This run uses the ASAP7 PDK with modified .lib files. The gates' delay, capacitance and power values were changed, so the results differ from those of the original ASAP7. The other PDK files (.lef, .gds, wire RC) are unchanged.

--- src/rtl/vpu_pkg.sv ---
// Shared video-pipeline definitions: sprite attribute layout, screen size,
// colour format and sprite fetcher FSM encodings.
package vpu_pkg;
  localparam int X_LSB    = 0;
  localparam int X_W      = 10;
  localparam int Y_LSB    = 10;
  localparam int Y_W      = 9;
  localparam int TILE_LSB = 19;
  localparam int EN_BIT   = 25;
  localparam int ATTR_W   = 26;

  localparam int SCREEN_W = 640;
  localparam int SCREEN_H = 480;

  localparam int                 COLOR_W     = 9;
  localparam logic [COLOR_W-1:0] TRANSPARENT = 9'h1FF;

  localparam logic [2:0] ST_IDLE  = 3'd0;
  localparam logic [2:0] ST_SCAN  = 3'd1;
  localparam logic [2:0] ST_READ  = 3'd2;
  localparam logic [2:0] ST_CHECK = 3'd3;
  localparam logic [2:0] ST_DONE  = 3'd4;
endpackage

--- src/rtl/sprite_hit_test.sv ---
// Combinational test of one pixel against one square sprite; returns hit and
// the in-sprite texel offsets. Off-screen origins clip, never wrap.
module sprite_hit_test
  import vpu_pkg::*;
#(
  parameter int SIZE_LOG2 = 4
) (
  input  logic [X_W-1:0]       px,
  input  logic [Y_W-1:0]       py,
  input  logic [X_W-1:0]       sx,
  input  logic [Y_W-1:0]       sy,
  input  logic                 en,
  output logic                 hit,
  output logic [SIZE_LOG2-1:0] dx,
  output logic [SIZE_LOG2-1:0] dy
);
  localparam logic [X_W-1:0] SIDE_X = X_W'(1 << SIZE_LOG2);
  localparam logic [Y_W-1:0] SIDE_Y = Y_W'(1 << SIZE_LOG2);

  logic [X_W:0] dx_full;
  logic [Y_W:0] dy_full;

  // The extra MSB is the borrow: pixel left of / above the sprite origin.
  assign dx_full = {1'b0, px} - {1'b0, sx};
  assign dy_full = {1'b0, py} - {1'b0, sy};

  assign hit = en & ~dx_full[X_W] & ~dy_full[Y_W]
             & (dx_full[X_W-1:0] < SIDE_X) & (dy_full[Y_W-1:0] < SIDE_Y);
  assign dx  = dx_full[SIZE_LOG2-1:0];
  assign dy  = dy_full[SIZE_LOG2-1:0];
endmodule

--- src/rtl/sprite_pixel_fetcher.sv ---
// Resolves the highest-priority opaque sprite texel under a requested pixel
// by scanning the attribute table and reading the synchronous pattern ROM.
module sprite_pixel_fetcher
  import vpu_pkg::*;
#(
  parameter int                 N_SPRITES   = 8,
  parameter int                 SIZE_LOG2   = 4,
  parameter int                 TILE_W      = 6,
  parameter int                 COLOR_W     = vpu_pkg::COLOR_W,
  parameter logic [COLOR_W-1:0] TRANSPARENT = vpu_pkg::TRANSPARENT,
  localparam int                IDX_W       = $clog2(N_SPRITES),
  localparam int                ROM_AW      = TILE_W + 2 * SIZE_LOG2
) (
  input  logic               clk,
  input  logic               rst_n,
  input  logic               start_fetch,
  input  logic [9:0]         pixel_x,
  input  logic [8:0]         pixel_y,
  input  logic               attr_we,
  input  logic [IDX_W-1:0]   attr_idx,
  input  logic [25:0]        attr_data,
  output logic [ROM_AW-1:0]  rom_addr,
  input  logic [COLOR_W-1:0] rom_data,
  output logic               busy,
  output logic               fetch_done,
  output logic               sprite_hit,
  output logic [COLOR_W-1:0] sprite_pixel
);
  logic [2:0]         state_q, state_d;
  logic [IDX_W-1:0]   idx_q, idx_d;
  logic [X_W-1:0]     px_q, px_d;
  logic [Y_W-1:0]     py_q, py_d;
  logic [ROM_AW-1:0]  rom_addr_q, rom_addr_d;
  logic               hit_q, hit_d;
  logic [COLOR_W-1:0] pix_q, pix_d;
  logic [ATTR_W-1:0]  tbl_q [N_SPRITES];

  logic [ATTR_W-1:0]    cur_attr;
  logic                 cur_hit;
  logic [SIZE_LOG2-1:0] cur_dx, cur_dy;
  logic                 last_idx;

  // Table is read live, so writes landing before an entry is scanned are seen.
  assign cur_attr = tbl_q[idx_q];
  assign last_idx = (idx_q == IDX_W'(N_SPRITES - 1));

  sprite_hit_test #(.SIZE_LOG2(SIZE_LOG2)) u_hit_test (
    .px  (px_q),
    .py  (py_q),
    .sx  (cur_attr[X_LSB +: X_W]),
    .sy  (cur_attr[Y_LSB +: Y_W]),
    .en  (cur_attr[EN_BIT]),
    .hit (cur_hit),
    .dx  (cur_dx),
    .dy  (cur_dy)
  );

  always_comb begin
    state_d    = state_q;
    idx_d      = idx_q;
    px_d       = px_q;
    py_d       = py_q;
    rom_addr_d = rom_addr_q;
    hit_d      = hit_q;
    pix_d      = pix_q;
    case (state_q)
      ST_IDLE: begin
        if (start_fetch) begin
          px_d    = pixel_x;
          py_d    = pixel_y;
          idx_d   = '0;
          state_d = ST_SCAN;
        end
      end
      ST_SCAN: begin
        if (cur_hit) begin
          rom_addr_d = {cur_attr[TILE_LSB +: TILE_W], cur_dy, cur_dx};
          state_d    = ST_READ;
        end else if (last_idx) begin
          hit_d   = 1'b0;
          pix_d   = '0;
          state_d = ST_DONE;
        end else begin
          idx_d = idx_q + IDX_W'(1);
        end
      end
      ST_READ: state_d = ST_CHECK;
      ST_CHECK: begin
        if (rom_data != TRANSPARENT) begin
          hit_d   = 1'b1;
          pix_d   = rom_data;
          state_d = ST_DONE;
        end else if (last_idx) begin
          hit_d   = 1'b0;
          pix_d   = '0;
          state_d = ST_DONE;
        end else begin
          idx_d   = idx_q + IDX_W'(1);
          state_d = ST_SCAN;
        end
      end
      default: state_d = ST_IDLE;
    endcase
  end

  always_ff @(posedge clk or negedge rst_n) begin
    if (!rst_n) begin
      state_q    <= ST_IDLE;
      idx_q      <= '0;
      px_q       <= '0;
      py_q       <= '0;
      rom_addr_q <= '0;
      hit_q      <= 1'b0;
      pix_q      <= '0;
    end else begin
      state_q    <= state_d;
      idx_q      <= idx_d;
      px_q       <= px_d;
      py_q       <= py_d;
      rom_addr_q <= rom_addr_d;
      hit_q      <= hit_d;
      pix_q      <= pix_d;
    end
  end

  always_ff @(posedge clk or negedge rst_n) begin
    if (!rst_n) begin
      for (int i = 0; i < N_SPRITES; i++) tbl_q[i] <= '0;
    end else if (attr_we) begin
      tbl_q[attr_idx] <= attr_data;
    end
  end

  assign rom_addr     = rom_addr_q;
  assign busy         = (state_q != ST_IDLE);
  assign fetch_done   = (state_q == ST_DONE);
  assign sprite_hit   = hit_q;
  assign sprite_pixel = pix_q;
endmodule
--- config.mk ---
export PLATFORM = asap7
export DESIGN_NAME = sprite_pixel_fetcher
export DESIGN_NICKNAME = d
export VERILOG_FILES = /design/src/rtl/vpu_pkg.sv /design/src/rtl/sprite_hit_test.sv /design/src/rtl/sprite_pixel_fetcher.sv
export SDC_FILE = /design/constraint.sdc
export NUM_CORES = 1
export LEC_CHECK = 0
export BUFFER_PORTS_ARGS = -buffer_cell BUFx2_ASAP7_75t_R
export CAP_MARGIN = 15
export CORE_MARGIN = 1.5
export CORE_UTILIZATION = 55
export CORNER = TC
export DETAILED_ROUTE_END_ITERATION = 12
export GPL_TIMING_DRIVEN = 1
export HOLD_SLACK_MARGIN = 2.0
export PLACE_DENSITY = 0.78
export SLEW_MARGIN = 20
export SYNTH_ARGS = -nofsm -noshare
export SYNTH_HDL_FRONTEND = slang
export SYNTH_HIERARCHICAL = 1
export SYNTH_MINIMUM_KEEP_SIZE = 0
export SYNTH_SLANG_ARGS = --single-unit
export TC_NLDM_LIB_FILES = /design/modified/asap7sc7p5t_AO_RVT_TT_nldm_211120.lib /design/modified/asap7sc7p5t_INVBUF_RVT_TT_nldm_220122.lib /design/modified/asap7sc7p5t_OA_RVT_TT_nldm_211120.lib /design/modified/asap7sc7p5t_SIMPLE_RVT_TT_nldm_211120.lib /design/modified/asap7sc7p5t_SEQ_RVT_TT_nldm_220123.lib
--- constraint.sdc ---
# times in ps, capacitances in fF
create_clock -name clk -period 740 [get_ports clk]
set_clock_uncertainty 15 [all_clocks]
set_input_delay 111 -clock clk [delete_from_list [all_inputs] [get_ports clk]]
set_output_delay 111 -clock clk [all_outputs]
set_load 0.5 [all_outputs]
--- asap7_excerpts/config.mk ---
# Some lines of asap7/config.mk
# A value set with ?= is a default, which the design's own settings replace.
export DONT_USE_CELLS          = *x1p*_ASAP7* *xp*_ASAP7*
export DONT_USE_CELLS          += SDF* ICG*
export IO_PLACER_H             ?= M4
export IO_PLACER_V             ?= M5
export PLACE_DENSITY ?= 0.60
export MIN_ROUTING_LAYER       ?= M2
export MIN_CLK_ROUTING_LAYER   ?= M4
export MAX_ROUTING_LAYER       ?= M7
--- asap7_excerpts/tech.lef ---
# Some lines of asap7/lef/asap7_tech_1x_201209.lef
LAYER M1
  TYPE ROUTING ;
  DIRECTION VERTICAL ;
  PITCH 0.036 ;
  WIDTH 0.018 ;
END M1
LAYER M2
  TYPE ROUTING ;
  DIRECTION HORIZONTAL ;
  WIDTH 0.018 ;
  PITCH 0.045 0.036 ;
END M2
LAYER M3
  TYPE ROUTING ;
  DIRECTION VERTICAL ;
  PITCH 0.036 ;
  WIDTH 0.018 ;
END M3
LAYER M4
  TYPE ROUTING ;
  DIRECTION HORIZONTAL ;
  PITCH 0.048 ;
  WIDTH 0.024 ;
END M4
LAYER M5
  TYPE ROUTING ;
  DIRECTION VERTICAL ;
  PITCH 0.048 ;
  WIDTH 0.024 ;
END M5
LAYER M6
  TYPE ROUTING ;
  DIRECTION HORIZONTAL ;
  PITCH 0.064 ;
  WIDTH 0.032 ;
END M6
LAYER M7
  TYPE ROUTING ;
  DIRECTION VERTICAL ;
  PITCH 0.064 ;
  WIDTH 0.032 ;
  TYPE ROUTING ;
  DIRECTION VERTICAL ;
END M7
# Some lines of asap7/lef/asap7sc7p5t_28_R_1x_220121a.lef
SITE asap7sc7p5t
  CLASS CORE ;
  SIZE 0.054 BY 0.270 ;
END asap7sc7p5t
--- asap7_excerpts/setRC.tcl ---
# Some lines of asap7/setRC.tcl
# Resistance in kohm and capacitance in fF, per um of wire. Final timing uses extracted values instead.
set_layer_rc -layer M2 -resistance 4.62311E-02 -capacitance 1.84542E-01
set_layer_rc -layer M3 -resistance 3.63251E-02 -capacitance 1.53955E-01
set_layer_rc -layer M4 -resistance 2.03083E-02 -capacitance 1.89434E-01
set_layer_rc -layer M5 -resistance 1.93005E-02 -capacitance 1.71593E-01
set_layer_rc -layer M6 -resistance 1.18619E-02 -capacitance 1.76146E-01
set_layer_rc -layer M7 -resistance 1.25311E-02 -capacitance 1.47030E-01
set_wire_rc -signal -resistance 3.23151E-02 -capacitance 1.73323E-01
set_wire_rc -clock -resistance 5.13971E-02 -capacitance 1.44549E-01
--- asap7_excerpts/modified/cells.lib ---
/* modified .lib: these are not the original PDK's values */
/* Excerpt of the modified library that the flow read. It holds, for a selection of cell families,
   the type with the most total area after synthesis (run 1). It also covers part of the worst setup
   path after layout (run 1). Some of that path's arcs have their delay table, with only the index
   points near the path's slews and loads. Of an arc's conditions, only those that set its delay on
   the path are kept. Further tables are examples, with their first few index points only. Units and
   nominal conditions, the same in each file, are given once. Other cells, attributes and tables are
   omitted. */
/* /design/modified/asap7sc7p5t_AO_RVT_TT_nldm_211120.lib (modified) */
library (asap7sc7p5t_AO_RVT_TT_nldm_211120) {
  delay_model : table_lookup;
  capacitive_load_unit (1,ff);
  leakage_power_unit : "1pW";
  time_unit : "1ps";
  voltage_unit : "1V";
  nom_voltage : 0.7;
  lu_table_template (delay_template_7x7_x1) {
    variable_1 : input_net_transition;
    variable_2 : total_output_net_capacitance;
  }
  power_lut_template (power_template_7x7_x1) {
    variable_1 : input_transition_time;
    variable_2 : total_output_net_capacitance;
  }
  cell (AO21x1_ASAP7_75t_R) {
    area : 0.08748;
    leakage_power () {
      value : 232.959;
    }
    pin (Y) {
      direction : output;
      function : "(A1 * A2) + (B)";
      max_capacitance : 46.08;
      internal_power () {
        related_pin : "B";
        when : "(!A1 * !A2)";
        rise_power (power_template_7x7_x1) {
          index_1 ("5, 10");
          index_2 ("0.72, 1.44");
          values ( \
            "0.108147, 0.112485", \
            "0.103696, 0.107789" \
          );
        }
      }
    }
    pin (A1) {
      direction : input;
      capacitance : 0.45038;
      rise_capacitance : 0.45038;
      fall_capacitance : 0.443458;
    }
    pin (A2) {
      direction : input;
      capacitance : 0.461716;
      rise_capacitance : 0.461716;
      fall_capacitance : 0.461384;
    }
    pin (B) {
      direction : input;
      capacitance : 0.462297;
      rise_capacitance : 0.457253;
      fall_capacitance : 0.462297;
    }
  }
  cell (AO32x2_ASAP7_75t_R) {
    area : 0.13122;
    pin (Y) {
      direction : output;
      function : "(A1 * A2 * A3) + (B1 * B2)";
      max_capacitance : 92.16;
      timing () {
        related_pin : "A1";
        timing_sense : positive_unate;
        timing_type : combinational;
        when : "(A2 * A3 * B1 * !B2)";
        cell_fall (delay_template_7x7_x1) {
          index_1 ("20, 40");
          index_2 ("1.44, 2.88, 5.76");
          values ( \
            "32.0705, 35.4679, 40.9191", \
            "36.4001, 39.8044, 45.2161" \
          );
        }
      }
    }
    pin (A1) {
      direction : input;
      capacitance : 0.411803;
      rise_capacitance : 0.408182;
      fall_capacitance : 0.411803;
    }
    pin (A2) {
      direction : input;
      capacitance : 0.337491;
      rise_capacitance : 0.337491;
      fall_capacitance : 0.334865;
    }
    pin (A3) {
      direction : input;
      capacitance : 0.375836;
      rise_capacitance : 0.375836;
      fall_capacitance : 0.373077;
    }
    pin (B1) {
      direction : input;
      capacitance : 0.360016;
      rise_capacitance : 0.360016;
      fall_capacitance : 0.359983;
    }
    pin (B2) {
      direction : input;
      capacitance : 0.325089;
      rise_capacitance : 0.325089;
      fall_capacitance : 0.320941;
    }
  }
}
/* /design/modified/asap7sc7p5t_INVBUF_RVT_TT_nldm_220122.lib (modified) */
library (asap7sc7p5t_INVBUF_RVT_TT_nldm_211120) {
  lu_table_template (delay_template_7x7_x1) {
    variable_1 : input_net_transition;
    variable_2 : total_output_net_capacitance;
  }
  cell (BUFx12f_ASAP7_75t_R) {
    area : 0.26244;
    pin (Y) {
      direction : output;
      function : "A";
      max_capacitance : 368.64;
      timing () {
        related_pin : "A";
        timing_sense : positive_unate;
        timing_type : combinational;
        cell_fall (delay_template_7x7_x1) {
          index_1 ("80, 160");
          index_2 ("5.76, 11.52, 23.04");
          values ( \
            "53.9947, 57.9736, 64.3455", \
            "70.8433, 75.2294, 82.1982" \
          );
        }
      }
    }
    pin (A) {
      direction : input;
      capacitance : 2.31945;
      rise_capacitance : 2.31945;
      fall_capacitance : 2.318;
    }
  }
  cell (BUFx2_ASAP7_75t_R) {
    area : 0.0729;
    leakage_power () {
      value : 152.797;
    }
    pin (Y) {
      direction : output;
      function : "A";
      max_capacitance : 92.16;
    }
    pin (A) {
      direction : input;
      capacitance : 0.528936;
      rise_capacitance : 0.528936;
      fall_capacitance : 0.528888;
    }
  }
  cell (INVx1_ASAP7_75t_R) {
    area : 0.04374;
    leakage_power () {
      value : 109.991;
    }
    pin (Y) {
      direction : output;
      function : "!A";
      max_capacitance : 46.08;
      timing () {
        related_pin : "A";
        timing_sense : negative_unate;
        timing_type : combinational;
        cell_fall (delay_template_7x7_x1) {
          index_1 ("5, 10, 20");
          index_2 ("0.72, 1.44, 2.88");
          values ( \
            "6.06523, 8.48018, 13.2089", \
            "7.79015, 10.2612, 14.9852", \
            "10.2072, 13.508, 18.5857" \
          );
        }
      }
    }
    pin (A) {
      direction : input;
      capacitance : 0.545537;
      rise_capacitance : 0.545537;
      fall_capacitance : 0.545289;
    }
  }
}
/* /design/modified/asap7sc7p5t_OA_RVT_TT_nldm_211120.lib (modified) */
library (asap7sc7p5t_OA_RVT_TT_nldm_211120) {
  lu_table_template (delay_template_7x7_x1) {
    variable_1 : input_net_transition;
    variable_2 : total_output_net_capacitance;
  }
  cell (OA211x2_ASAP7_75t_R) {
    area : 0.11664;
    leakage_power () {
      value : 191.72;
    }
    pin (Y) {
      direction : output;
      function : "(A1 * B * C) + (A2 * B * C)";
      max_capacitance : 92.16;
      timing () {
        related_pin : "B";
        timing_sense : positive_unate;
        timing_type : combinational;
        when : "(A1 * !A2 * C)";
        cell_rise (delay_template_7x7_x1) {
          index_1 ("20, 40");
          index_2 ("1.44, 2.88");
          values ( \
            "26.5797, 30.1815", \
            "30.6894, 34.2248" \
          );
        }
      }
    }
    pin (A1) {
      direction : input;
      capacitance : 0.458806;
      rise_capacitance : 0.454136;
      fall_capacitance : 0.458806;
    }
    pin (A2) {
      direction : input;
      capacitance : 0.485894;
      rise_capacitance : 0.485652;
      fall_capacitance : 0.485894;
    }
    pin (B) {
      direction : input;
      capacitance : 0.370183;
      rise_capacitance : 0.370183;
      fall_capacitance : 0.364296;
    }
    pin (C) {
      direction : input;
      capacitance : 0.380187;
      rise_capacitance : 0.380187;
      fall_capacitance : 0.372105;
    }
  }
}
/* /design/modified/asap7sc7p5t_SIMPLE_RVT_TT_nldm_211120.lib (modified) */
library (asap7sc7p5t_SIMPLE_RVT_TT_nldm_211120) {
  lu_table_template (delay_template_7x7_x1) {
    variable_1 : input_net_transition;
    variable_2 : total_output_net_capacitance;
  }
  power_lut_template (power_template_7x7_x1) {
    variable_1 : input_transition_time;
    variable_2 : total_output_net_capacitance;
  }
  cell (AND2x2_ASAP7_75t_R) {
    area : 0.08748;
    leakage_power () {
      value : 287.589;
    }
    pin (Y) {
      direction : output;
      function : "(A * B)";
      max_capacitance : 92.16;
    }
    pin (A) {
      direction : input;
      capacitance : 0.386661;
      rise_capacitance : 0.386661;
      fall_capacitance : 0.376082;
    }
    pin (B) {
      direction : input;
      capacitance : 0.421058;
      rise_capacitance : 0.42082;
      fall_capacitance : 0.421058;
    }
  }
  cell (AND5x2_ASAP7_75t_R) {
    area : 0.2916;
    pin (Y) {
      direction : output;
      function : "(A * B * C * D * E)";
      max_capacitance : 368.64;
      timing () {
        related_pin : "B";
        timing_sense : positive_unate;
        timing_type : combinational;
        cell_rise (delay_template_7x7_x1) {
          index_1 ("20, 40, 80");
          index_2 ("5.76, 11.52, 23.04");
          values ( \
            "41.7138, 53.0017, 73.4388", \
            "45.6327, 56.9683, 77.4135", \
            "51.8185, 63.3076, 83.9289" \
          );
        }
      }
    }
    pin (A) {
      direction : input;
      capacitance : 0.797932;
      rise_capacitance : 0.793248;
      fall_capacitance : 0.797932;
    }
    pin (B) {
      direction : input;
      capacitance : 0.759177;
      rise_capacitance : 0.759177;
      fall_capacitance : 0.731865;
    }
    pin (C) {
      direction : input;
      capacitance : 0.782254;
      rise_capacitance : 0.782254;
      fall_capacitance : 0.754416;
    }
    pin (D) {
      direction : input;
      capacitance : 0.758094;
      rise_capacitance : 0.758094;
      fall_capacitance : 0.725344;
    }
    pin (E) {
      direction : input;
      capacitance : 0.747947;
      rise_capacitance : 0.747947;
      fall_capacitance : 0.716478;
    }
  }
  cell (MAJx2_ASAP7_75t_R) {
    area : 0.13122;
    leakage_power () {
      value : 237.936;
    }
    pin (Y) {
      direction : output;
      function : "(A * B) + (A * C) + (B * C)";
      max_capacitance : 92.16;
      timing () {
        related_pin : "A";
        timing_sense : positive_unate;
        timing_type : combinational;
        cell_rise (delay_template_7x7_x1) {
          index_1 ("5, 10, 20");
          index_2 ("1.44, 2.88, 5.76");
          values ( \
            "25.9497, 30.5544, 38.3729", \
            "27.7162, 32.3117, 40.1298", \
            "31.5896, 36.1672, 43.9843" \
          );
        }
      }
    }
    pin (A) {
      direction : input;
      capacitance : 0.442237;
      rise_capacitance : 0.441968;
      fall_capacitance : 0.442237;
    }
    pin (B) {
      direction : input;
      capacitance : 0.834505;
      rise_capacitance : 0.82789;
      fall_capacitance : 0.834505;
    }
    pin (C) {
      direction : input;
      capacitance : 0.709667;
      rise_capacitance : 0.709667;
      fall_capacitance : 0.709052;
    }
  }
  cell (NAND2x1_ASAP7_75t_R) {
    area : 0.08748;
    leakage_power () {
      value : 98.5343;
    }
    pin (Y) {
      direction : output;
      function : "(!A) + (!B)";
      max_capacitance : 46.08;
    }
    pin (A) {
      direction : input;
      capacitance : 0.821852;
      rise_capacitance : 0.821852;
      fall_capacitance : 0.791796;
    }
    pin (B) {
      direction : input;
      capacitance : 0.821975;
      rise_capacitance : 0.82074;
      fall_capacitance : 0.821975;
    }
  }
  cell (NAND3x1_ASAP7_75t_R) {
    area : 0.16038;
    pin (Y) {
      direction : output;
      function : "(!A) + (!B) + (!C)";
      max_capacitance : 46.08;
      timing () {
        related_pin : "C";
        timing_sense : negative_unate;
        timing_type : combinational;
        cell_rise (delay_template_7x7_x1) {
          index_1 ("10, 20");
          index_2 ("0.72, 1.44");
          values ( \
            "22.5397, 26.9048", \
            "27.7504, 31.9213" \
          );
        }
      }
    }
    pin (A) {
      direction : input;
      capacitance : 1.07367;
      rise_capacitance : 1.07277;
      fall_capacitance : 1.07367;
    }
    pin (B) {
      direction : input;
      capacitance : 1.04607;
      rise_capacitance : 1.04607;
      fall_capacitance : 1.00195;
    }
    pin (C) {
      direction : input;
      capacitance : 1.00264;
      rise_capacitance : 1.00264;
      fall_capacitance : 0.954351;
    }
  }
  cell (NOR2x1_ASAP7_75t_R) {
    area : 0.08748;
    leakage_power () {
      value : 162.484;
    }
    pin (Y) {
      direction : output;
      function : "(!A * !B)";
      max_capacitance : 46.08;
      timing () {
        related_pin : "A";
        timing_sense : negative_unate;
        timing_type : combinational;
        cell_rise (delay_template_7x7_x1) {
          index_1 ("5, 10, 20");
          index_2 ("0.72, 1.44, 2.88");
          values ( \
            "7.88173, 10.2644, 14.9582", \
            "9.15863, 11.5601, 16.2783", \
            "11.186, 13.8582, 18.6017" \
          );
        }
      }
      internal_power () {
        related_pin : "B";
        rise_power (power_template_7x7_x1) {
          index_1 ("5, 10, 20");
          index_2 ("0.72, 1.44, 2.88");
          values ( \
            "0.273697, 0.279061, 0.282916", \
            "0.26502, 0.273274, 0.275563", \
            "0.259062, 0.26346, 0.268346" \
          );
        }
      }
    }
    pin (A) {
      direction : input;
      capacitance : 0.89121;
      rise_capacitance : 0.857731;
      fall_capacitance : 0.89121;
    }
    pin (B) {
      direction : input;
      capacitance : 0.90529;
      rise_capacitance : 0.90529;
      fall_capacitance : 0.903092;
    }
  }
  cell (OR3x1_ASAP7_75t_R) {
    area : 0.08748;
    leakage_power () {
      value : 209.427;
    }
    pin (Y) {
      direction : output;
      function : "(A) + (B) + (C)";
      max_capacitance : 46.08;
      timing () {
        related_pin : "B";
        timing_sense : positive_unate;
        timing_type : combinational;
        cell_rise (delay_template_7x7_x1) {
          index_1 ("5, 10");
          index_2 ("0.72, 1.44, 2.88");
          values ( \
            "20.8909, 25.5323, 34.3398", \
            "23.5016, 28.1352, 36.9538" \
          );
        }
      }
    }
    pin (A) {
      direction : input;
      capacitance : 0.496868;
      rise_capacitance : 0.496868;
      fall_capacitance : 0.495106;
    }
    pin (B) {
      direction : input;
      capacitance : 0.464572;
      rise_capacitance : 0.455064;
      fall_capacitance : 0.464572;
    }
    pin (C) {
      direction : input;
      capacitance : 0.464812;
      rise_capacitance : 0.454417;
      fall_capacitance : 0.464812;
    }
  }
  cell (TIEHIx1_ASAP7_75t_R) {
    area : 0.04374;
    leakage_power () {
      value : 0.964516;
    }
    pin (H) {
      direction : output;
      function : "1";
    }
  }
  cell (XNOR2x2_ASAP7_75t_R) {
    area : 0.16038;
    leakage_power () {
      value : 262.556;
    }
    pin (Y) {
      direction : output;
      function : "(A * B) + (!A * !B)";
      max_capacitance : 92.16;
      timing () {
        related_pin : "A";
        timing_sense : positive_unate;
        timing_type : combinational;
        when : "B";
        cell_rise (delay_template_7x7_x1) {
          index_1 ("5, 10, 20");
          index_2 ("1.44, 2.88, 5.76");
          values ( \
            "28.377, 33.166, 41.3903", \
            "29.8732, 34.6616, 42.8875", \
            "32.7864, 37.559, 45.7543" \
          );
        }
      }
    }
    pin (A) {
      direction : input;
      capacitance : 0.651679;
      rise_capacitance : 0.648823;
      fall_capacitance : 0.651679;
    }
    pin (B) {
      direction : input;
      capacitance : 0.630033;
      rise_capacitance : 0.630033;
      fall_capacitance : 0.559966;
    }
  }
}
/* /design/modified/asap7sc7p5t_SEQ_RVT_TT_nldm_220123.lib (modified) */
library (asap7sc7p5t_SEQ_RVT_TT_nldm_220123) {
  lu_table_template (delay_template_7x7) {
    variable_1 : input_net_transition;
    variable_2 : total_output_net_capacitance;
  }
  power_lut_template (passive_power_template_7x1) {
    variable_1 : input_transition_time;
  }
  cell (DFFASRHQNx1_ASAP7_75t_R) {
    area : 0.37908;
    leakage_power () {
      value : 435.718;
    }
    pin (QN) {
      direction : output;
      function : "IQN";
      max_capacitance : 46.08;
      timing () {
        related_pin : "CLK";
        timing_sense : non_unate;
        timing_type : rising_edge;
        cell_fall (delay_template_7x7) {
          index_1 ("10, 20, 40");
          index_2 ("2.88, 5.76");
          values ( \
            "65.4981, 78.2558", \
            "68.6909, 81.4508", \
            "74.0752, 86.8389" \
          );
        }
      }
    }
    pin (CLK) {
      direction : input;
      capacitance : 0.421238;
      rise_capacitance : 0.421238;
      fall_capacitance : 0.419597;
      internal_power () {
        when : "(!D * !RESETN * !SETN * !QN)";
        rise_power (passive_power_template_7x1) {
          index_1 ("5, 10, 20");
          values ( \
            "0.336438, 0.332776, 0.326627" \
          );
        }
      }
    }
    pin (D) {
      direction : input;
      capacitance : 0.511128;
      rise_capacitance : 0.511128;
      fall_capacitance : 0.508467;
    }
    pin (RESETN) {
      direction : input;
      capacitance : 0.673209;
      rise_capacitance : 0.673209;
      fall_capacitance : 0.670965;
    }
    pin (SETN) {
      direction : input;
      capacitance : 0.9823;
      rise_capacitance : 0.980288;
      fall_capacitance : 0.9823;
    }
    ff (IQN,IQNN) {
      clear : "!SETN";
      clocked_on : "CLK";
      next_state : "!D";
      preset : "!RESETN";
    }
  }
}
Results with the modified .lib:
# ---- Cells and area after synthesis (run 1), for the excerpt's cell types
# lib_cell n area_um2
set synth_cells_by_type {}
lappend synth_cells_by_type {DFFASRHQNx1 257 97.424}
lappend synth_cells_by_type {AO21x1 294 25.719}
lappend synth_cells_by_type {NOR2x1 250 21.870}
lappend synth_cells_by_type {OA211x2 91 10.614}
lappend synth_cells_by_type {NAND2x1 98 8.573}
lappend synth_cells_by_type {INVx1 185 8.092}
lappend synth_cells_by_type {BUFx2 84 6.124}
lappend synth_cells_by_type {OR3x1 42 3.674}
lappend synth_cells_by_type {XNOR2x2 16 2.566}
lappend synth_cells_by_type {AND2x2 22 1.925}
lappend synth_cells_by_type {MAJx2 7 0.919}
lappend synth_cells_by_type {BUFx12f 2 0.525}
lappend synth_cells_by_type {AND5x2 1 0.292}
lappend synth_cells_by_type {NAND3x1 1 0.160}
lappend synth_cells_by_type {AO32x2 1 0.131}
lappend synth_cells_by_type {TIEHIx1 1 0.044}
lappend synth_cells_by_type {{types not in the excerpt (30)} 150 17.132}
lappend synth_cells_by_type {total 1502 205.782}

# ---- Cell delays on the worst setup path of the routed design (run 1)
# Extracted parasitics: loads include the wires, and delays are computed at the effective capacitance, not at the whole load.
dict set report layout_launch {
  path_type {reg2reg}
  launch_clock_arrival_ps 170.6
}
# lib_cell pins edge_in_out wire_delay_in_ps in_slew_ps load_fF cell_delay_ps out_arrival_ps
set layout_path_arcs {}
lappend layout_path_arcs {DFFASRHQNx1 {CLK to QN} {rise to fall} 0.0 25.8 3.95 74.9 245.5}
lappend layout_path_arcs {BUFx10 {A to Y} {fall to fall} 0.3 44.3 35.54 63.4 309.2}
lappend layout_path_arcs {BUFx12f {A to Y} {fall to fall} 18.6 80.3 17.89 58.9 386.7}
lappend layout_path_arcs {NAND2x1 {A to Y} {fall to rise} 4.5 34.3 0.59 26.9 418.1}
lappend layout_path_arcs {OA211x2 {B to Y} {rise to rise} 0.1 25.8 0.49 25.4 443.5}
lappend layout_path_arcs {OR3x1 {B to Y} {rise to rise} 0.0 9.6 0.62 22.6 466.2}
lappend layout_path_arcs {OA21x2 {B to Y} {rise to rise} 0.0 14.9 2.93 24.1 490.4}
lappend layout_path_arcs {INVx1 {A to Y} {rise to fall} 0.3 17.4 0.92 10.4 501.1}
lappend layout_path_arcs {AO22x1 {A1 to Y} {fall to fall} 0.1 10.9 3.24 31.3 532.4}
lappend layout_path_arcs {OR5x1 {E to Y} {fall to fall} 0.2 24.4 0.70 74.0 606.6}
lappend layout_path_arcs {AO32x2 {A1 to Y} {fall to fall} 0.1 23.7 1.11 32.1 638.7}
lappend layout_path_arcs {NAND3x1 {C to Y} {fall to rise} 0.1 11.3 0.96 24.6 663.4}
lappend layout_path_arcs {AND5x2 {B to Y} {rise to rise} 0.1 29.5 3.09 38.1 701.6}
lappend layout_path_arcs {INVx2 {A to Y} {rise to fall} 0.9 20.8 1.61 10.2 712.7}
lappend layout_path_arcs {OR4x1 {A to Y} {fall to fall} 0.1 10.8 2.52 62.9 775.7}
lappend layout_path_arcs {OA211x2 {C to Y} {fall to fall} 0.2 41.4 2.15 45.3 821.2}
lappend layout_path_arcs {OR2x2 {B to Y} {fall to fall} 0.3 15.9 1.22 38.4 860.0}
lappend layout_path_arcs {OAI21x1 {B to Y} {fall to rise} 0.1 17.2 0.64 7.9 868.0}
dict set report layout_path_end {
  t_arrival_ps 868.0
  required_ps 870.2
  path_slack_ps 2.2
}

Results with the modified .lib:
==> summary.md, run 1 <==
| Metric | Value |
|---|---|
| Initial DRC Count | `306` |
| Initial core utilization | `0.557` |
| Worst relative slew slack | `0.244` |
| Worst setup SP type | `flip-flop` |
| Hold Path Class | `in -> reg` |
| Final setup fails | `0` |
| Fin crit share | `0.997` |
| Grt ovf | `0` |
| M3 WL | `2.13 mm` |
| Max Cap Viol | `0` |
| Worst VDD drop | `3.24 mV` |
| Slowest-stage cell, CP | `DFFASRHQNx1` |
| Final wirelength | `4.34 mm` |
| Worst path cell trace | `BUFx10 -> BUFx12f -> NAND2x1 -> OA211x2 -> OR3x1 -> OA21x2 -> INVx1 -> AO22x1 -> OR5x1 -> AO32x2 -> NAND3x1 -> AND5x2 -> INVx2 -> OR4x1 -> OA211x2 -> OR2x2 -> OAI21x1` |
| Post-synthesis sequential area ratio | `0.473` |
| RSZ-0062 raised after global routing | `yes` |
| Pwr dens | `8710 mW/mm^2` |
| Leak Pwr | `237 nW` |
| Worst R2R Path Depth | `17` |
| Dpl cells | `1916` |
| CTS sink cnt | `257` |
| CP Capture Type | `flip-flop` |
| Largest net degree at the start of global routing | `89` |
| First-pass GRT wire length | `6.91 mm` |
| Dpl hpwl | `2.74 mm` |
| Non-Filler Instances | `2115` |
| # IOs | `87` |
| Post-synth top area share | `0.473` |
| Wire length on M4 | `487 um` |
| Inserted Clock Buffers | `30` |
| Status | `finished, final reports clean` |
| Footprint of the multi-input gates | `92.2 sq um` |
| RR Startpoint | `idx_q[1]` |
| Vias in the first global route | `13494` |
| Final net count | `2015` |
| Num rows | `71` |
| WP depth | `17` |
| Post-DRT Antenna Nets | `0` |
| Clk Latency, worst-skew pair | `171 ps` |
| M2 WL | `1.62 mm` |
| Register area | `97.4 sq um` |
| N_diodes | `0` |
| Synthesis warning total | `33` |
| Max Slew Vio Count | `0` |
| P&R area growth vs syn | `17.8%` |
| Count of different cell masters after synthesis | `46` |
| Gr usage total | `0.102` |
| Worst EP arrival | `868 ps` |
| CP peak stage delay | `75 ps` |
| Final Hold Violating Endpoints | `0` |
| Critical path origin | `idx_q[1]` |
| Die width | `22.3 um` |
| Root buffer cell | `BUFx4` |
| Async SR Flop Fraction | `1.00` |
| Max clock buf depth | `3` |
| Highest Clock Rate | `1.36 GHz` |
| Final min period | `738 ps` |
| Post-synth top cells | `AO21x1, DFFASRHQNx1, NOR2x1, INVx1, NAND2x1` |
| Residual DRC | `0` |
| End point of the critical path | `idx_q[0]` |
| H-tree depth | `1` |
| Critical Path RT | `870 ps` |
| Reg2reg end | `idx_q[0]` |
| DR WL/cell | `2.05 um` |
| Mapped Area | `206 sq um` |
| Final Power | `2.11 mW` |
| Avg Cell Area, Syn | `0.137 sq um` |
| Worst-Margin Slew | `242 ps` |
| Vias per inst | `7.07` |
| Worst R2R Setup Slack | `2 ps` |
| Worst-path clk slew | `26 ps` |
| Vias | `14954` |
| CTS tree | `done` |
| Setup CP Type | `reg -> reg` |
| Input/output buffers | `86` |
| Number of fill cells | `1867` |
| Placer congestion estimate | `0.562` |
| DIE AREA | `499 sq um` |
| Area contributors post-synth | `DFFASRHQNx1, AO21x1, NOR2x1` |
| Biggest area consumer among synthesized cells | `DFFASRHQNx1` |
| Most frequently used flop master after synthesis | `DFFASRHQNx1` |
| Drt pass-1 iters | `4` |
| Core Area | `370 sq um` |
| Yosys reg bits | `257` |
| Die height | `22.3 um` |
| Worst-path maximum fanout | `44` |
| Crit path buf inv count | `4` |
| Ratio of cells with drive above 1 in the final layout | `0.256` |
| Delay-heaviest family, CP | `simple AND/OR/NAND/NOR gates` |
| Most Frequent Cell on Critical Path | `OA211x2` |
| Count leader, synth | `AO21x1` |
| Synth Instances | `1502` |
-- per-stage QoR --
stage	hold slack [ps]	setup slack, ps	TNS, ps	area, sq um	utilization
detailed placement	38.7	9.48	0	223	0.603
CTS	2.01	6.47	0	240	0.650
finish	16.2	2.17	0	242	0.656
global route	4.25	-5.71	-14.1	242	0.656
floorplan	35.0	-16.9	-16.9	218	-
global placement	37.5	15.8	0	223	0.603
-- what timing repair did --
item / 4_1_cts / 5_1_grt
setup buffers: 0 / 2
hold endpoints to repair: 329 / 7
setup endpoints to repair: 0 / 12
hold buffers: 131 / 7
-- report_power, final --
group | leakage (nW) | internal, mW | switching (mW)
Sequential | 66.0 | 0.590 | 0.0725
Clock | 11.6 | 0.225 | 0.139
Combinational | 160 | 0.642 | 0.440
-- cells by family (layout without fill, tap and decap cells) --
kind of cell	Yosys count	in the layout	share of synthesized area
AO/OA/AOI/OAI	459	459	0.221
AND/OR/NAND/NOR	465	465	0.201
flip-flops	257	257	0.473
adder cells (fa/ha/maj)	10	10	0.00744
buffers and inverters	288	503	0.0790
XOR/XNOR	22	22	0.0171
other	1	257	0.000213
-- worst register-to-register path, delay by kind of cell (launching register included) --
| kind | cells | stage delay [ps] |
|---|---|---|
| buf+inv | 4 | 163 |
| flops | 1 | 75 |
| simple gates | 7 | 293 |
| compound gates | 6 | 167 |
-- layer usage --
| layer | GRT usage | share of wire | vias up |
|---|---|---|---|
| M1 | - | - | 5594 |
| M2 | 0.260 | 0.37 | 8219 |
| M3 | 0.205 | 0.49 | 1043 |
| M4 | 0.0166 | 0.11 | 98 |
| M5 | 0.0181 | 0.023 | 0 |
| M6 | 0 | 0 | 0 |
| M7 | 0 | 0 | - |
-- area by class of cell --
class	instances	area share
multi-input combinational	956	0.381
timing repair buffer	258	0.0870
sequential	257	0.402
tap	142	0.0171
tie	257	0.0464
inverter	191	0.0351
clock inverter	3	0.00108
clock buffer	51	0.0307
-- how the worst min path moves through the flow --
stage,start,endpoint,slack (ps),cells past startpoint
2_1_floorplan,sprite_hit,sprite_hit,35,1
3_3_place_gp,sprite_hit,sprite_hit,37,1
3_5_place_dp,sprite_hit,sprite_hit,39,1
4_1_cts,rom_data[0],sprite_pixel[0],2,4
5_1_grt,attr_idx[0],tbl_q[76],4,4
6_report,attr_idx[0],tbl_q[74],16,4
-- cell usage in the layout (no fill, tap or decap), types with 7 or more instances in the layout --
cell | Yosys | final
OAI21x1 | 13 | 13
XNOR2x2 | 16 | 16
INVx1 | 185 | 184
OR3x1 | 42 | 42
AO22x1 | 7 | 7
BUFx8 | 0 | 35
AO21x1 | 294 | 294
TIEHIx1 | 1 | 257
NOR2x1 | 250 | 250
AND2x2 | 22 | 21
BUFx2 | 84 | 236
OA211x2 | 91 | 91
DFFASRHQNx1 | 257 | 257
OA21x2 | 28 | 28
NAND2x1 | 98 | 96
AND3x1 | 20 | 19
BUFx3 | 8 | 19
AND4x1 | 14 | 14
MAJx2 | 7 | 7
-- sequential cells by signal, summed over array words and instances, names as in the netlist --
signal and cells:
px_q 10, state_q 3, tbl_q 208, sprite_pixel 9, py_q 9, idx_q 3
sprite_hit 1, rom_addr 14
No activity file was read; power rests on OpenSTA's default activity.
==> inputs of run 2 (changes only) <==
--- a/config.mk
+++ b/config.mk
@@ -14,10 +14,9 @@
 export GPL_TIMING_DRIVEN = 1
 export HOLD_SLACK_MARGIN = 2.0
 export PLACE_DENSITY = 0.78
+export RECOVER_POWER = 50
 export SLEW_MARGIN = 20
 export SYNTH_ARGS = -nofsm -noshare
 export SYNTH_HDL_FRONTEND = slang
-export SYNTH_HIERARCHICAL = 1
-export SYNTH_MINIMUM_KEEP_SIZE = 0
 export SYNTH_SLANG_ARGS = --single-unit
 export TC_NLDM_LIB_FILES = /design/modified/asap7sc7p5t_AO_RVT_TT_nldm_211120.lib /design/modified/asap7sc7p5t_INVBUF_RVT_TT_nldm_220122.lib /design/modified/asap7sc7p5t_OA_RVT_TT_nldm_211120.lib /design/modified/asap7sc7p5t_SIMPLE_RVT_TT_nldm_211120.lib /design/modified/asap7sc7p5t_SEQ_RVT_TT_nldm_220123.lib
Results with the modified .lib:
==> run 2 against run 1 <==
Against the previous run: the run now ends with max-slew violations unresolved; synthesized area rose by 1.1%; die area is 0.94% higher; worst hold slack improved by 0.40 ps; power rose by 9.3%; sequential power grew 2%; utilization grew 0.29 points; global-route usage is 0.53 points higher; worst setup slack better by 18 ps; via count grew 0.62%.
==> summary.md, run 2 <==
| Metric | Value |
|---|---|
| Post-synthesis sequential area ratio | `0.468 (was 0.473)` |
| Reg2reg end | `rom_addr[2] (was idx_q[0])` |
| Mapped Area | `208 sq um (was 206 sq um)` |
| Avg Cell Area, Syn | `0.142 sq um (was 0.137 sq um)` |
| First-pass GRT wire length | `7.22 mm (was 6.91 mm)` |
| Drt pass-1 iters | `4 (unchanged)` |
| Inserted Clock Buffers | `30 (unchanged)` |
| WP depth | `12 (was 17)` |
| Most frequently used flop master after synthesis | `DFFASRHQNx1 (unchanged)` |
| N_diodes | `0 (unchanged)` |
| Pwr dens | `9420 mW/mm^2 (was 8710 mW/mm^2)` |
| Input/output buffers | `86 (unchanged)` |
| Vias in the first global route | `13738 (was 13494)` |
| End point of the critical path | `rom_addr[2] (was idx_q[0])` |
| Max clock buf depth | `3 (unchanged)` |
| Fin util | `0.659 (was 0.656)` |
| CP Capture Type | `flip-flop (unchanged)` |
| H-tree depth | `1 (unchanged)` |
| Worst path cell trace | `BUFx4f -> OR2x2 -> OAI21x1 -> AO21x1 -> OA21x2 -> OR4x1 -> OR3x1 -> OA221x2 -> AND5x1 -> AND5x2 -> NAND2x2 -> OA21x2 (was BUFx10 -> BUFx12f -> NAND2x1 -> OA211x2 -> OR3x1 -> OA21x2 -> INVx1 -> AO22x1 -> OR5x1 -> AO32x2 -> NAND3x1 -> AND5x2 -> INVx2 -> OR4x1 -> OA211x2 -> OR2x2 -> OAI21x1)` |
| Setup TNS Final | `0 ps (unchanged)` |
| Clk Latency, worst-skew pair | `172 ps (was 171 ps)` |
| Final Power | `2.31 mW (was 2.11 mW)` |
| Biggest area consumer among synthesized cells | `DFFASRHQNx1 (unchanged)` |
| M2 WL | `1.60 mm (was 1.62 mm)` |
| Delay-heaviest family, CP | `simple AND/OR/NAND/NOR gates (unchanged)` |
| Die width | `22.4 um (was 22.3 um)` |
| Final net count | `1981 (was 2015)` |
| Failing checks | `max-slew violations` |
| Number of fill cells | `1827 (was 1867)` |
| Setup CP Type | `reg -> reg (unchanged)` |
| Slowest-stage cell, CP | `BUFx4f (was DFFASRHQNx1)` |
| Num rows | `71 (unchanged)` |
| Worst-Margin Slew | `391 ps (was 242 ps)` |
| Ratio of cells with drive above 1 in the final layout | `0.286 (was 0.256)` |
| Worst EP arrival | `856 ps (was 868 ps)` |
| M3 WL | `2.23 mm (was 2.13 mm)` |
| Largest net degree at the start of global routing | `161 (was 89)` |
| Worst-path maximum fanout | `47 (was 44)` |
| Leak Pwr | `242 nW (was 237 nW)` |
| Worst R2R Setup Slack | `21 ps (was 2 ps)` |
| Initial DRC Count | `408 (was 306)` |
| Root buffer cell | `BUFx4 (unchanged)` |
| Hold Path Class | `in -> reg (unchanged)` |
| Post-DRT Antenna Nets | `0 (unchanged)` |
| Count leader, synth | `AO21x1 (unchanged)` |
| Commonest non-fill, non-tap cell in the layout | `AO21x1 (unchanged)` |
| DR WL/cell | `2.19 um (was 2.05 um)` |
| Worst setup SP type | `flip-flop (unchanged)` |
| Critical path origin | `idx_q[1] (unchanged)` |
| Vias | `15047 (was 14954)` |
| Wire length on M4 | `628 um (was 487 um)` |
| Worst-path clk slew | `27 ps (was 26 ps)` |
| Initial core utilization | `0.560 (was 0.557)` |
| Final min period | `719 ps (was 738 ps)` |
| Status | `finished with violations (was finished, final reports clean)` |
| Yosys reg bits | `257 (unchanged)` |
| Area contributors post-synth | `DFFASRHQNx1, AO21x1, NOR2x1 (unchanged)` |
| Worst VDD drop | `3.68 mV (was 3.24 mV)` |
| CTS tree | `done (unchanged)` |
| Placer congestion estimate | `0.610 (was 0.562)` |
| Highest Clock Rate | `1.39 GHz (was 1.36 GHz)` |
| Count of different cell masters after synthesis | `46 (unchanged)` |
| Final setup fails | `0 (unchanged)` |
| Post-synth top area share | `0.468 (was 0.473)` |
| Max Slew Vio Count | `167 (was 0)` |
| Worst R2R Path Depth | `12 (was 17)` |
| Commonest cells after routing, fill and taps aside | `AO21x1, DFFASRHQNx1, TIEHIx1 (unchanged)` |
| Largest register FFs | `208 (unchanged)` |
| Worst Hold Depth | `4 (unchanged)` |
| P&R area growth vs syn | `17.7% (was 17.8%)` |
| Synth Instances | `1462 (was 1502)` |
| Async SR Flop Fraction | `1.00 (unchanged)` |
| RSZ-0062 raised after global routing | `no (was yes)` |
| Dpl hpwl | `2.94 mm (was 2.74 mm)` |
| Footprint of the multi-input gates | `98.5 sq um (was 92.2 sq um)` |
| Residual DRC | `0 (unchanged)` |
| Post-synth top cells | `AO21x1, DFFASRHQNx1, NOR2x1, NAND2x1, INVx1 (was AO21x1, DFFASRHQNx1, NOR2x1, INVx1, NAND2x1)` |
| Grt ovf | `0 (unchanged)` |
| Max Cap Viol | `0 (unchanged)` |
| Register area | `97.4 sq um (unchanged)` |
| Synthesis warning total | `1 (was 33)` |
| CP peak stage delay | `100 ps (was 75 ps)` |
| Final wirelength | `4.56 mm (was 4.34 mm)` |
| Gr usage total | `0.107 (was 0.102)` |
| Crit path buf inv count | `1 (was 4)` |
| Most flop-heavy register | `tbl_q (unchanged)` |
| Fin crit share | `0.972 (was 0.997)` |
| # IOs | `87 (unchanged)` |
| RR Startpoint | `idx_q[1] (unchanged)` |
| Worst relative slew slack | `-0.221 (was 0.244)` |
| Core Area | `372 sq um (was 370 sq um)` |
| Critical Path RT | `877 ps (was 870 ps)` |
| Hold WS | `16.6 ps (was 16.2 ps)` |
| Most Frequent Cell on Critical Path | `OA21x2 (was OA211x2)` |
| Vias per inst | `7.22 (was 7.07)` |
| Final Hold Violating Endpoints | `0 (unchanged)` |
| DIE AREA | `504 sq um (was 499 sq um)` |
| CTS sink cnt | `257 (unchanged)` |
| Die height | `22.4 um (was 22.3 um)` |
| Postcts setup bufs | `0 (unchanged)` |
-- run 2: cell types whose count changed after synthesis, moves of 5 or more --
cell	before	now
AOI21x1	4	11
AO32x1	1	7
NAND2x1	98	104
AOI22x1	4	11
OR2x2	5	24
AND3x1	20	29
INVx1	185	92
NOR3x1	0	5
OR3x1	42	29
OA211x2	91	66
NOR2x1	250	232
AND2x2	22	65
AO33x2	1	9
AND4x1	14	8
-- run 2: worst reg2reg max path, stage by stage, from the launching register on --
cell and delay, ps:
DFFASRHQNx1 92, BUFx4f 102, OR2x2 86, OAI21x1 12, AO21x1 24, OA21x2 26
OR4x1 72, OR3x1 65, OA221x2 30, AND5x1 22, AND5x2 21, NAND2x2 85
OA21x2 47
-- run 2: per-layer routing --
layer / part of all wire / up-vias / track usage
M6: 0 / 0 / 0
M5: 0.022 / 0 / 0.0180
M3: 0.49 / 1137 / 0.219
M7: 0 / - / 0
M4: 0.14 / 102 / 0.0216
M2: 0.35 / 8196 / 0.266
M1: - / 5612 / -
-- run 2: logic make-up (layout without fill, tap and decap cells) --
group           after synthesis  count (layout)  share of synthesized area
simple gates                514             514                      0.223
fa+ha+maj                     8               8                    0.00610
other cells                   1             257                   0.000210
flops                       257             257                      0.468
xor+xnor                     17              17                     0.0131
compound gates              473             473                      0.232
buf+inv                     192             415                     0.0580
-- run 2: how the worst min path moves through the flow --
stage	endpoint	slack (ps)	from
after detailed placement	sprite_pixel[3]	36	sprite_pixel[3]
final	tbl_q[74]	17	attr_data[22]
after global placement	sprite_hit	36	sprite_hit
after floorplan	sprite_hit	34	sprite_hit
after global routing	tbl_q[150]	3	attr_data[20]
after CTS	tbl_q[99]	2	attr_idx[1]
-- run 2: report_power, final --
| group | switching, mW | internal [mW] | leakage (nW) |
|---|---|---|---|
| logic | 0.522 | 0.693 | 162 |
| registers | 0.0828 | 0.597 | 66.0 |
| clock network | 0.142 | 0.270 | 14.1 |
-- run 2: cell type report --
class / count / share of cell area
clock buffers: 53 / 0.0354
clock inverters: 3 / 0.00208
inverters: 93 / 0.0167
multi-input cells: 1012 / 0.402
flip-flops and latches: 257 / 0.398
well taps: 142 / 0.0169
tie cells: 257 / 0.0459
repair buffers: 266 / 0.0826
-- run 2: timing repair --
action | 4_1_cts | 5_1_grt
endpoints found under the setup margin | 0 | 28
hold buffers | 150 | 1
hold endpoints to repair | 337 | 9
-- run 2: metrics by stage --
stage               instances  area [sq um]  setup slack, ps
CTS                      2077           245             12.0
global route             2083           245             3.81
global placement         1871           224             22.9
finish                   2083           245             20.6
detailed placement       1871           224             17.5
floorplan                1718           220             4.86
==> inputs of run 3 (changes only) <==
--- a/config.mk
+++ b/config.mk
@@ -18,5 +18,7 @@
 export SLEW_MARGIN = 20
 export SYNTH_ARGS = -nofsm -noshare
 export SYNTH_HDL_FRONTEND = slang
+export SYNTH_HIERARCHICAL = 1
+export SYNTH_MINIMUM_KEEP_SIZE = 0
 export SYNTH_SLANG_ARGS = --single-unit
 export TC_NLDM_LIB_FILES = /design/modified/asap7sc7p5t_AO_RVT_TT_nldm_211120.lib /design/modified/asap7sc7p5t_INVBUF_RVT_TT_nldm_220122.lib /design/modified/asap7sc7p5t_OA_RVT_TT_nldm_211120.lib /design/modified/asap7sc7p5t_SIMPLE_RVT_TT_nldm_211120.lib /design/modified/asap7sc7p5t_SEQ_RVT_TT_nldm_220123.lib
Results with the modified .lib:
==> run 3 against run 2 <==
Against the previous run: the flow still finishes with violations (max-slew violations); flip-flop and latch count stayed put; global-route usage fell by 0.53 points; sequential share of layout area grew 0.46 points; critical endpoint is now idx_q[0]; highest routed layer unchanged.
==> summary.md, run 3 (same netlist as run 1, synthesis figures left out) <==
| Metric | Value |
|---|---|
| Placed inst area | `223 sq um (was 224 sq um)` |
| Hold WS | `14.9 ps (was 16.6 ps)` |
| Worst EP arrival | `865 ps (was 856 ps)` |
| CP peak stage delay | `79 ps (was 100 ps)` |
| Worst relative slew slack | `-0.732 (was -0.221)` |
| CTS tree | `done (unchanged)` |
| Worst R2R Path Depth | `16 (was 12)` |
| Final wirelength | `4.34 mm (was 4.56 mm)` |
| Hold Path Class | `in -> reg (unchanged)` |
| Placer congestion estimate | `0.562 (was 0.610)` |
| Worst R2R Setup Slack | `5 ps (was 21 ps)` |
| Vias in the first global route | `13494 (was 13738)` |
| Inserted Clock Buffers | `30 (unchanged)` |
| Pwr dens | `8720 mW/mm^2 (was 9420 mW/mm^2)` |
| Max Slew Vio Count | `226 (was 167)` |
| Failing checks | `max-slew violations (unchanged)` |
| Largest net degree at the start of global routing | `89 (was 161)` |
| Final net count | `2015 (was 1981)` |
| Status | `finished with violations (unchanged)` |
| Hold path endpoint | `tbl_q[74] (unchanged)` |
| Gr usage total | `0.102 (was 0.107)` |
| Max clock buf depth | `3 (unchanged)` |
| Die height | `22.3 um (was 22.4 um)` |
| Fin crit share | `0.993 (was 0.972)` |
| Vias | `14896 (was 15047)` |
| Post-DRT Antenna Nets | `0 (unchanged)` |
| N_diodes | `0 (unchanged)` |
| CP Capture Type | `flip-flop (unchanged)` |
| Leak Pwr | `236 nW (was 242 nW)` |
| Final Hold Violating Endpoints | `0 (unchanged)` |
| H-tree depth | `1 (unchanged)` |
| Vias per inst | `7.04 (was 7.22)` |
| Drt pass-1 iters | `4 (unchanged)` |
| Highest Clock Rate | `1.36 GHz (was 1.39 GHz)` |
| Root buffer cell | `BUFx4 (unchanged)` |
| Residual DRC | `0 (unchanged)` |
| Hold Path Origin | `attr_idx[0] (was attr_data[22])` |
| Core Area | `370 sq um (was 372 sq um)` |
| Largest register FFs | `208 (unchanged)` |
| Final min period | `735 ps (was 719 ps)` |
| Worst-path clk slew | `26 ps (was 27 ps)` |
| Clk Latency, worst-skew pair | `171 ps (was 172 ps)` |
| Initial core utilization | `0.557 (was 0.560)` |
| Ratio of cells with drive above 1 in the final layout | `0.256 (was 0.286)` |
| Slowest-stage cell, CP | `OR5x1 (was BUFx4f)` |
| Finished Cell Area | `242 sq um (was 245 sq um)` |
| RR Startpoint | `idx_q[1] (unchanged)` |
| DR WL/cell | `2.05 um (was 2.19 um)` |
| First-pass GRT wire length | `6.91 mm (was 7.22 mm)` |
| Fin util | `0.655 (was 0.659)` |
| Worst-Margin Slew | `554 ps (was 391 ps)` |
| Num rows | `71 (unchanged)` |
| Setup CP Type | `reg -> reg (unchanged)` |
| Critical Path RT | `870 ps (was 877 ps)` |
| Final setup fails | `0 (unchanged)` |
| Worst path cell trace | `BUFx10 -> NAND2x1 -> OA211x2 -> OR3x1 -> OA21x2 -> AND2x2 -> OR5x1 -> AND4x1 -> OR4x1 -> NAND3x1 -> AND5x2 -> INVx2 -> OR4x1 -> OA211x2 -> OR2x2 -> OAI21x1 (was BUFx4f -> OR2x2 -> OAI21x1 -> AO21x1 -> OA21x2 -> OR4x1 -> OR3x1 -> OA221x2 -> AND5x1 -> AND5x2 -> NAND2x2 -> OA21x2)` |
| Worst Hold Depth | `4 (unchanged)` |
| Worst VDD drop | `3.23 mV (was 3.68 mV)` |
| Max Cap Viol | `0 (unchanged)` |
| DIE AREA | `499 sq um (was 504 sq um)` |
| Commonest non-fill, non-tap cell in the layout | `AO21x1 (unchanged)` |
| CTS sink cnt | `257 (unchanged)` |
| # IOs | `87 (unchanged)` |
| RSZ-0062 raised after global routing | `yes (was no)` |
| Commonest cells after routing, fill and taps aside | `AO21x1, DFFASRHQNx1, TIEHIx1 (unchanged)` |
| Die width | `22.3 um (was 22.4 um)` |
| Worst-path maximum fanout | `58 (was 47)` |
| Worst setup SP type | `flip-flop (unchanged)` |
| Most flop-heavy register | `tbl_q (unchanged)` |
| Initial DRC Count | `323 (was 408)` |
| Reg2reg end | `idx_q[0] (was rom_addr[2])` |
| Input/output buffers | `86 (unchanged)` |
| Dpl hpwl | `2.74 mm (was 2.94 mm)` |
| Grt ovf | `0 (unchanged)` |
| P&R area growth vs syn | `17.6% (was 17.7%)` |
run 3: what timing repair did:
item	CTS	global route
setup endpoints to repair	0	12
setup buffers	0	2
hold buffers	131	7
endpoints found under the hold margin	329	7
run 3: metrics by stage:
stage / setup WS, ps / instances / power, mW / setup TNS [ps]
2_1_floorplan: -16.9 / 1758 / 1.60 / -16.9
3_3_place_gp: 15.8 / 1916 / 1.69 / 0
3_5_place_dp: 9.48 / 1916 / 1.70 / 0
4_1_cts: 6.47 / 2101 / 2.09 / 0
5_1_grt: -5.71 / 2115 / 2.18 / -14.1
6_report: 5.40 / 2115 / 2.11 / 0
run 3: how the worst max path moves through the flow:
stage	from	to	slack, ps	cells past startpoint
2_1_floorplan	idx_q[1]	sprite_pixel[8]	-17	23
3_3_place_gp	idx_q[0]	idx_q[0]	16	19
3_5_place_dp	idx_q[0]	idx_q[0]	9	19
4_1_cts	idx_q[0]	idx_q[1]	6	19
5_1_grt	idx_q[0]	idx_q[1]	-6	19
6_report	idx_q[1]	idx_q[0]	5	16
run 3: area by class of cell:
cell class / instances / area, sq um
Fill cell: 1871 / 128
Sequential cell: 257 / 97.4
Multi-Input combinational cell: 956 / 92.2
Timing Repair Buffer: 258 / 20.7
Tie cell: 257 / 11.2
Inverter: 191 / 8.51
Clock buffer: 51 / 7.44
Tap cell: 142 / 4.14
Clock inverter: 3 / 0.262
run 3: worst max-delay path, delay by kind of cell (launching register included):
family / cells / cell delay [ps]
AOI/OAI and AO/OA: 4 / 111
buffers and inverters: 2 / 78
DFF: 1 / 73
and+or+nand+nor: 10 / 413
run 3: where the power goes:
part / internal [mW] / switching, mW
combinational: 0.641 / 0.439
sequential: 0.591 / 0.0725
clock: 0.225 / 0.139
total: 1.46 / 0.651
run 3: per-layer routing:
layer  vias up  GRT usage  wire length [um]
M3        1016      0.205              2140
M2        8187      0.260              1610
M4          99     0.0166               492
M5           0     0.0181                96
M6           0          0                 0
M7           -          0                 0
M1        5594          -                 -
